$ cat config.mk
export PLATFORM = ihp-sg13g2
export DESIGN_NAME = alu_sequencer
export DESIGN_NICKNAME = d
export VERILOG_FILES = /design/src/rtl/alu_sequencer_pkg.sv /design/src/rtl/alu_sequencer_decimal_adjust.sv /design/src/rtl/alu_sequencer.sv
export SDC_FILE = /design/constraint.sdc
export NUM_CORES = 1
export LEC_CHECK = 0
export ABC_AREA = 0
export BUFFER_PORTS_ARGS = -buffer_cell sg13g2_buf_2
export CAP_MARGIN = 30
export CORE_ASPECT_RATIO = 0.7
export CORE_UTILIZATION = 39
export CTS_CLUSTER_DIAMETER = 30
export DETAILED_ROUTE_END_ITERATION = 10
export GPL_TIMING_DRIVEN = 0
export PLACE_DENSITY = 0.74
export SLEW_MARGIN = 20
export SYNTH_ARGS = -nofsm -noshare
export SYNTH_HDL_FRONTEND = slang
export SYNTH_HIERARCHICAL = 1
export SYNTH_SLANG_ARGS = --single-unit
$ cat constraint.sdc
create_clock -name clk -period 2.8 [get_ports clk]
set_input_delay 0.14 -clock clk [delete_from_list [all_inputs] [get_ports clk]]
set_output_delay 0.14 -clock clk [all_outputs]
set_load 0.005 [all_outputs]
$ cat src/rtl/alu_sequencer_pkg.sv
// Shared definitions for the ALU sequencer: ALU op codes, status-register
// bit positions, reset value of P and the sequencer state type.
package alu_sequencer_pkg;

  localparam logic [2:0] OP_ADD = 3'd0;
  localparam logic [2:0] OP_OR  = 3'd1;
  localparam logic [2:0] OP_XOR = 3'd2;
  localparam logic [2:0] OP_AND = 3'd3;
  localparam logic [2:0] OP_SR  = 3'd4;

  localparam int unsigned CARRY = 0;
  localparam int unsigned ZERO  = 1;
  localparam int unsigned INT   = 2;
  localparam int unsigned DEC   = 3;
  localparam int unsigned BRK   = 4;
  localparam int unsigned OVF   = 6;
  localparam int unsigned NEG   = 7;

  localparam logic [7:0] P_RESET = 8'h34;

  typedef enum logic [1:0] {
    ST_IDLE = 2'd0,
    ST_EXEC = 2'd1,
    ST_ADJ  = 2'd2,
    ST_DONE = 2'd3
  } seq_state_e;

  // Which P bits an ALU op is allowed to overwrite; unknown codes touch nothing.
  function automatic logic [7:0] flag_mask(input logic [2:0] op);
    logic [7:0] m;
    m = 8'h00;
    case (op)
      OP_ADD: begin
        m[NEG]   = 1'b1;
        m[OVF]   = 1'b1;
        m[ZERO]  = 1'b1;
        m[CARRY] = 1'b1;
      end
      OP_OR, OP_XOR, OP_AND: begin
        m[NEG]  = 1'b1;
        m[ZERO] = 1'b1;
      end
      OP_SR: begin
        m[NEG]   = 1'b1;
        m[ZERO]  = 1'b1;
        m[CARRY] = 1'b1;
      end
      default: m = 8'h00;
    endcase
    return m;
  endfunction

endpackage

$ cat src/rtl/alu_sequencer_decimal_adjust.sv
// BCD correction term for a decimal ADD: from the operand low nibbles, the
// carry-in and the 9-bit binary sum it produces the value to add in a second
// ALU pass, plus the decimal carry out.
module decimal_adjust (
  input  logic [3:0] a_lo_i,
  input  logic [3:0] b_lo_i,
  input  logic       cin_i,
  input  logic [8:0] sum_i,
  output logic [7:0] corr_o,
  output logic       carry_o
);

  logic [4:0] low_sum;

  // Low nibble over 9 needs +6; whole sum over 99 needs +60 and sets carry.
  always_comb begin
    low_sum = {1'b0, a_lo_i} + {1'b0, b_lo_i} + {4'd0, cin_i};
    carry_o = (sum_i > 9'h099);
    corr_o  = 8'h00;
    if (low_sum > 5'd9) begin
      corr_o = corr_o | 8'h06;
    end
    if (carry_o) begin
      corr_o = corr_o | 8'h60;
    end
  end

endmodule

$ cat src/rtl/alu_sequencer.sv
// Multi-cycle driver for the combinational 6502 ALU and owner of the status
// register P. Ops run IDLE -> EXEC -> (ADJ for decimal ADD) -> DONE, with P
// written on the edge that enters DONE. Flag strobes and PLP loads are taken
// in every state.
module alu_sequencer
  import alu_sequencer_pkg::*;
(
  input  logic       clk,
  input  logic       reset,
  input  logic       req_valid,
  output logic       req_ready,
  input  logic [2:0] req_op,
  input  logic [7:0] req_a,
  input  logic [7:0] req_b,
  output logic [2:0] alu_ctrl,
  output logic [7:0] alu_AI,
  output logic [7:0] alu_BI,
  output logic       alu_carry,
  output logic       alu_BCD,
  input  logic [7:0] alu_Y,
  input  logic [7:0] alu_flags,
  output logic       rsp_valid,
  output logic [7:0] rsp_data,
  output logic [7:0] p_reg,
  input  logic       p_load,
  input  logic [7:0] p_load_data,
  input  logic       p_set_c,
  input  logic       p_clr_c,
  input  logic       p_set_d,
  input  logic       p_clr_d,
  input  logic       p_set_i,
  input  logic       p_clr_i,
  input  logic       p_clr_v
);

  seq_state_e state_q;
  logic [2:0] alu_ctrl_q;
  logic [7:0] alu_ai_q;
  logic [7:0] alu_bi_q;
  logic       alu_carry_q;
  logic       rsp_valid_q;
  logic [7:0] rsp_data_q;
  logic       bin_v_q;
  logic       dec_c_q;
  logic [7:0] p_q;
  logic [7:0] p_d;

  logic [7:0] corr;
  logic       dec_c;
  logic       bin_v;
  logic       dec_mode;
  logic       wb_en;
  logic       wb_c;
  logic       wb_v;
  logic [7:0] wb_mask;
  logic [7:0] wb_flags;
  logic       unused_flags;

  // Only the carry bit of the ALU flag bus is meaningful here.
  assign unused_flags = ^alu_flags[7:1];

  assign req_ready = (state_q == ST_IDLE);
  assign alu_ctrl  = alu_ctrl_q;
  assign alu_AI    = alu_ai_q;
  assign alu_BI    = alu_bi_q;
  assign alu_carry = alu_carry_q;
  assign alu_BCD   = 1'b0;
  assign rsp_valid = rsp_valid_q;
  assign rsp_data  = rsp_data_q;
  assign p_reg     = p_q;

  // Overflow always comes from the binary pass, which is what EXEC sees.
  assign bin_v    = (alu_ai_q[7] == alu_bi_q[7]) && (alu_Y[7] != alu_ai_q[7]);
  assign dec_mode = (alu_ctrl_q == OP_ADD) && p_q[DEC];

  decimal_adjust u_decimal_adjust (
    .a_lo_i  (alu_ai_q[3:0]),
    .b_lo_i  (alu_bi_q[3:0]),
    .cin_i   (alu_carry_q),
    .sum_i   ({alu_flags[CARRY], alu_Y}),
    .corr_o  (corr),
    .carry_o (dec_c)
  );

  // Flag values and write mask for the edge that enters DONE.
  always_comb begin
    wb_en = 1'b0;
    wb_c  = alu_flags[CARRY];
    wb_v  = bin_v;
    case (state_q)
      ST_EXEC: wb_en = !dec_mode;
      ST_ADJ: begin
        wb_en = 1'b1;
        wb_c  = dec_c_q;
        wb_v  = bin_v_q;
      end
      default: wb_en = 1'b0;
    endcase
    wb_flags        = 8'h00;
    wb_flags[NEG]   = alu_Y[7];
    wb_flags[OVF]   = wb_v;
    wb_flags[ZERO]  = (alu_Y == 8'h00);
    wb_flags[CARRY] = wb_c;
    wb_mask = wb_en ? flag_mask(alu_ctrl_q) : 8'h00;
  end

  // Next P: clear strobes lose to set strobes, which lose to ALU writeback,
  // and a PLP load overrides everything; bits 5 and 4 are hardwired high.
  always_comb begin
    p_d = p_q;
    if (p_clr_c) p_d[CARRY] = 1'b0;
    if (p_clr_d) p_d[DEC]   = 1'b0;
    if (p_clr_i) p_d[INT]   = 1'b0;
    if (p_clr_v) p_d[OVF]   = 1'b0;
    if (p_set_c) p_d[CARRY] = 1'b1;
    if (p_set_d) p_d[DEC]   = 1'b1;
    if (p_set_i) p_d[INT]   = 1'b1;
    p_d = (p_d & ~wb_mask) | (wb_flags & wb_mask);
    if (p_load) p_d = p_load_data;
    p_d[5]   = 1'b1;
    p_d[BRK] = 1'b1;
  end

  // Status register.
  always_ff @(posedge clk) begin
    if (reset) begin
      p_q <= P_RESET;
    end else begin
      p_q <= p_d;
    end
  end

  // Sequencer FSM with registered ALU drive and response outputs.
  always_ff @(posedge clk) begin
    if (reset) begin
      state_q     <= ST_IDLE;
      alu_ctrl_q  <= 3'd0;
      alu_ai_q    <= 8'h00;
      alu_bi_q    <= 8'h00;
      alu_carry_q <= 1'b0;
      rsp_valid_q <= 1'b0;
      rsp_data_q  <= 8'h00;
      bin_v_q     <= 1'b0;
      dec_c_q     <= 1'b0;
    end else begin
      rsp_valid_q <= 1'b0;
      case (state_q)
        ST_IDLE: begin
          if (req_valid) begin
            alu_ctrl_q  <= req_op;
            alu_ai_q    <= req_a;
            alu_bi_q    <= req_b;
            alu_carry_q <= p_q[CARRY];
            state_q     <= ST_EXEC;
          end
        end
        ST_EXEC: begin
          bin_v_q <= bin_v;
          if (dec_mode) begin
            alu_ctrl_q  <= OP_ADD;
            alu_ai_q    <= alu_Y;
            alu_bi_q    <= corr;
            alu_carry_q <= 1'b0;
            dec_c_q     <= dec_c;
            state_q     <= ST_ADJ;
          end else begin
            rsp_valid_q <= 1'b1;
            rsp_data_q  <= alu_Y;
            state_q     <= ST_DONE;
          end
        end
        ST_ADJ: begin
          rsp_valid_q <= 1'b1;
          rsp_data_q  <= alu_Y;
          state_q     <= ST_DONE;
        end
        ST_DONE: begin
          state_q <= ST_IDLE;
        end
        default: state_q <= ST_IDLE;
      endcase
    end
  end

endmodule

==> results of run 1 <==
## critical path, delay by kind of cell, from the launching register on
family	cells	cell delay, ns
compound gates	2	0.16
buf+inv	6	0.76
flops	1	0.18
simple gates	2	0.19
## through the flow
stage	worst slack, ns	instance area (sq um)	total power [mW]
finish	1.37	5520	1.39
CTS	1.36	5520	1.40
detailed placement	1.38	5390	1.15
global placement	1.71	5270	1.13
global route	1.20	5520	1.45
floorplan	1.78	4550	1.03
## layout make-up
type                            count  share of cell area
Multi-Input combinational cell    206               0.362
Sequential cell                    39               0.346
Timing Repair Buffer               95               0.151
Tie cell                           46              0.0604
Buffer                             28              0.0509
Clock buffer                        9              0.0237
Inverter                            5             0.00493
Clock inverter                      1            0.000986
## how the worst max path moves through the flow
stage,from,endpoint,slack [ns],depth (start not counted)
detailed placement,state_q[1],rsp_data[4],1.38,10
CTS,state_q[1],rsp_data[4],1.36,10
global route,state_q[1],rsp_data[4],1.20,10
global placement,p_reg[3],alu_BI[5],1.71,6
floorplan,alu_carry,alu_BI[2],1.78,8
finish,state_q[1],rsp_data[4],1.37,10
## cells by family after synthesis
| kind of cell | after synthesis | synth area share |
|---|---|---|
| flops | 39 | 0.450 |
| compound gates | 65 | 0.144 |
| mux | 17 | 0.0749 |
| buf+inv | 33 | 0.0727 |
| simple gates | 124 | 0.253 |
| other cells | 3 | 0.00513 |
## cells in the final DEF (no fill, tap or decap), types with 5 or more instances in the layout
| master | Yosys | final |
|---|---|---|
| a21oi_1 | 37 | 37 |
| buf_1 | 19 | 35 |
| buf_2 | 5 | 84 |
| buf_4 | 2 | 11 |
| dfrbpq_1 | 39 | 39 |
| inv_1 | 5 | 6 |
| mux2_1 | 12 | 12 |
| mux2_2 | 5 | 5 |
| nand2_1 | 43 | 43 |
| nand2b_1 | 5 | 5 |
| nand3_1 | 14 | 14 |
| nor2_1 | 12 | 12 |
| nor2b_1 | 20 | 20 |
| nor3_1 | 8 | 8 |
| nor4_1 | 7 | 7 |
| o21ai_1 | 23 | 23 |
| tiehi | 1 | 41 |
| tielo | 2 | 5 |
## per-layer routing
metal   routed length [um]  track usage
Metal2                4880        0.165
Metal3                5320        0.135
Metal4                 251            0
Metal5                   0            0
## where the power goes
group          internal, mW  switching [mW]  total [mW]
registers             0.824          0.0259       0.850
logic                 0.149           0.144       0.293
clock network         0.119           0.127       0.246
## Yosys cell counts, drive strengths merged (4+ instances only)
library cell,instances
nand2,43
dfrbpq,39
a21oi,38
buf,28
o21ai,23
nor2b,21
mux2,17
nand3,14
nor2,13
nor3,8
nor4,7
nand2b,6
inv,5
or2,4
==> impl_metrics.yaml, run 1 <==
run_status:
  outcome: "finished, final reports clean"
grt:
  grt_usage: 0.0741
  grt_max_degree: 9
  overflow: 0
  grt_pass1_vias: 2366
  grt_pass1_wl_um: 15700
  antenna_found_initial: 0
worst_hold_path:
  min_path_type: "primary input to flop"
  holdPathEnd: "alu_ctrl[1]"
  min_from: "req_op[1]"
  min_path_cells: 3
synthesis:
  synthCells: 281
  synth_area_leaders: "dfrbpq_1, a21oi_1, nand2_1"
  synth_top_cell_by_area: "dfrbpq_1"
  synth_seq_cells: 39
  synth_top_area_frac: 0.450
  ys_types: 34
  synth_area_sq_mm: 0.00424
  syn_area_per_cell_sq_um: 15.1
  ys_warn_count: 4
  synth_seq_area_share: 0.450
  ys.flop_type: "dfrbpq_1"
layout:
  area_growth_pct: 30.2
  multi_input_area_sq_mm: 0.00200
  drive_gt1_frac: 0.247
  fin_nets: 484
  finish.utilization: 0.534
  num_antenna_cells: 0
  final_cells: 429
  n_fill_cell: 643
  final-seq-area_sq_mm: 0.00191
timing:
  tns_ns: 0
  tightest_slew_ns: 0.235
  fin_worst_skew_ns: 0.00542
  hold_viol_final: 0
  rsz0062_at_grt: "no"
  fin_crit_sh: 0.512
  worst_hold_slack_ns: 0.0853
  fin_crit_ns: 1.43
  drv_slew: 0
  setup_violations: 0
  maxSlewHeadroom: 0.906
  drv_fanout: 0
  clock.fmax_mhz: 697
worst_setup_path:
  worstPathArrival_ns: 1.53
  start_kind: "flop"
  r2r_slack_ns: 1.37
  cp_data_required_time_ns: 2.89
  worst_path_max_delay_cell: "dfrbpq_1"
  r2r_end: "rsp_data[4]"
  crit-reg2reg-launch: "state_q[1]"
  cp_max_fo: 8
  critPathMaxStageDelay_ns: 0.18
  r2r_cells: 10
  path_cells: "buf_4 > buf_1 > nor2b_1 > buf_2 > buf_1 > o21ai_1 > buf_2 > buf_1 > nand3_1 > a21oi_1"
  worstSetupPathType: "flop to flop"
  crit_path_frequent_cell: "buf_1"
  end_kind: "flop"
die:
  io_pins: 93
  fp.dieH_um: 122
  die_x_um: 160
  die_area_sq_mm: 0.0195
  initial_utilization: 0.410
  core-area_sq_mm: 0.0103
  row_count: 22
  taps: 0
run:
  cap_viol_max_count: 0
route:
  drtAntennaViolNets: 0
  vias: 2249
  vias_per_cell: 5.24
  wire_per_inst_um: 24.4
  drc: 0
  dr.pass1.iters: 4
  routed_wl_um: 10400
  drt_iter0_markers: 148
pwr:
  peakVddDrop_uv: 2960
  leakage_nw: 320
  p_per_area_mw_per_mm2: 251
clock_network:
  clock_tree.root_cell: "buf_4"
  cts_tree: "done"
  hold_buffers: 0
  cts_sinks: 39
  cts_buffer_depth: 2
  worstSkewPairLatency_ns: 0.23
  cts_resized: 0
  cts_setup_buffers: 0
  cts_buffers: 9
  htree_levels: 3
  clk_pin_slew_ns: 0.04
placed_design:
  gp_congestion: 0.565
  dp_hpwl_um: 8800
  dp_cells: 419
  port-buffer-count: 79
No activity file was read; power rests on OpenSTA's default activity.
==> run 2: changes to the inputs <==
- PLACE_DENSITY: 0.74 -> 0.76
- clock period: 2.8 -> 1.16 ns (I/O delays scaled with it)
==> impl_metrics.yaml, run 2 (synthesized netlist as in run 1, its figures left out) <==
placed_design:
  placed_area_sq_mm: 0.00539
  dp_cells: 419
  port-buffer-count: 79
  gp_congestion: 0.574
  dp_slack_ns: -0.247
  dp_hpwl_um: 9000
run_status:
  outcome: "finished, final reports clean"
clock_network:
  htree_levels: 3
  cts_sinks: 39
  worstSkewPairLatency_ns: 0.24
  clock_tree.root_cell: "buf_4"
  clk_pin_slew_ns: 0.04
  cts_buffer_depth: 2
  cts_buffers: 9
  cts_tree: "done"
layout:
  drive_gt1_frac: 0.285
  num_antenna_cells: 0
  n_fill_cell: 595
  final-seq-area_sq_mm: 0.00193
  final_cells: 452
  fin_nets: 507
  stdcell_area_sq_mm: 0.00589
  mostFrequentLayoutCell: "buf_2"
  multi_input_area_sq_mm: 0.00203
  area_growth_pct: 39.0
  layout_common_cells: "buf_2, buf_1, nand2_1, tiehi, a21oi_1"
grt:
  grt_usage: 0.0790
  grt_pass1_vias: 2549
  antenna_found_initial: 0
  grt_pass1_wl_um: 16900
  overflow: 0
  grt_max_degree: 9
route:
  routed_wl_um: 11200
  wire_per_inst_um: 24.7
  vias: 2407
  drtAntennaViolNets: 0
  drt_iter0_markers: 157
  dr.pass1.iters: 4
  drc: 0
  vias_per_cell: 5.33
timing:
  hold_viol_final: 0
  tightest_slew_ns: 0.264
  rsz0062_at_grt: "yes"
  fin_crit_ns: 1.16
  fin_ws_ns: 0.000722
  fin_worst_skew_ns: 0.00672
  setup_violations: 0
  fin_crit_sh: 0.999
  drv_fanout: 0
  tns_ns: 0
  clock.fmax_mhz: 863
  drv_slew: 0
  maxSlewHeadroom: 0.895
worst_setup_path:
  start_kind: "flop"
  path_cells: "o21ai_1 > nand4_1 > buf_1 > nand2_1 > o21ai_1 > buf_1 > nand2_2 > a21oi_2 > mux2_2"
  end_kind: "flop"
  cp_data_required_time_ns: 1.28
  worst_path_max_delay_cell: "dfrbpq_2"
  critPathMaxStageDelay_ns: 0.20
  worstPathArrival_ns: 1.27
  worstSetupPathType: "flop to flop"
  cp_max_fo: 4
pwr:
  p_per_area_mw_per_mm2: 592
  switching_power_mw: 0.765
  leakage_nw: 310
  peakVddDrop_uv: 12400
  power_frac_clock: 0.176
  p_int_mw: 2.72
  switching_share: 0.219
  pwr-share-seq: 0.590
  total_power_mw: 3.49
  power_frac_comb: 0.233
die:
  core-area_sq_mm: 0.0103
  row_count: 22
  io_pins: 93
  initial_utilization: 0.410
  die_x_um: 160
  taps: 0
  die_area_sq_mm: 0.0195
  fp.dieH_um: 122
worst_hold_path:
  min_path_type: "primary input to flop"
run:
  cap_viol_max_count: 0
[run 2: cell count changes in the layout (fill, tap and decap cells not counted), sizes merged]
cell / delta
buf: +18
dlygate4sd3: +5
[run 2: worst paths after layout]
path              depth (start not counted)   startpoint  slack, ns           to
setup / recovery                          9    alu_BI[0]     0.0007    alu_BI[2]
hold / removal                            3     alu_Y[0]       0.04  rsp_data[0]
setup reg to reg                          9    alu_BI[0]     0.0007    alu_BI[2]
hold reg to reg                           2  rsp_data[5]       0.30  rsp_data[5]
[run 2: worst max-delay path: cells and delay by family (launching register included)]
family | cells | cell delay [ns]
flip-flops | 1 | 0.20
AO/OA/AOI/OAI | 3 | 0.27
buffers and inverters | 2 | 0.20
AND/OR/NAND/NOR | 3 | 0.25
multiplexers | 1 | 0.14
[run 2: repair_timing]
item / CTS / global route
resized for setup: 19 / 17
endpoints found under the hold margin: 4 / 1
endpoints found under the setup margin: 26 / 25
setup buffers: 5 / 14
pin swaps: 2 / 12
hold buffers: 4 / 1
[run 2: layout make-up]
cell class	instances	share of cell area
timing repair buffer	119	0.198
buffer	27	0.0468
clock buffer	9	0.0222
clock inverter	1	0.000923
sequential	39	0.327
tie	46	0.0566
multi-input combinational	206	0.344
inverter	5	0.00462
[run 2: routing by layer]
| metal | global-route usage | wire length [um] | up-vias |
|---|---|---|---|
| Metal1 | - | - | 1281 |
| Metal2 | 0.180 | 5320 | 1063 |
| Metal3 | 0.139 | 5510 | 63 |
| Metal4 | 0.00322 | 326 | 0 |
| Metal5 | 0 | 0 | - |
[run 2: power groups by stage]
| stage | combinational (mW) | sequential [mW] | clock (mW) |
|---|---|---|---|
| floorplan | 0.428 | 2.06 | 0 |
| global placement | 0.664 | 2.07 | 0 |
| detailed placement | 0.705 | 2.07 | 0 |
| CTS | 0.769 | 2.05 | 0.628 |
| global route | 0.893 | 2.07 | 0.691 |
| finish | 0.814 | 2.06 | 0.614 |
[run 2: metrics by stage]
stage          hold WS, ns   util
2_1_floorplan        0.161      -
3_3_place_gp         0.234  0.510
3_5_place_dp         0.245  0.521
4_1_cts            0.00674  0.553
5_1_grt             0.0341  0.570
6_report            0.0393  0.570
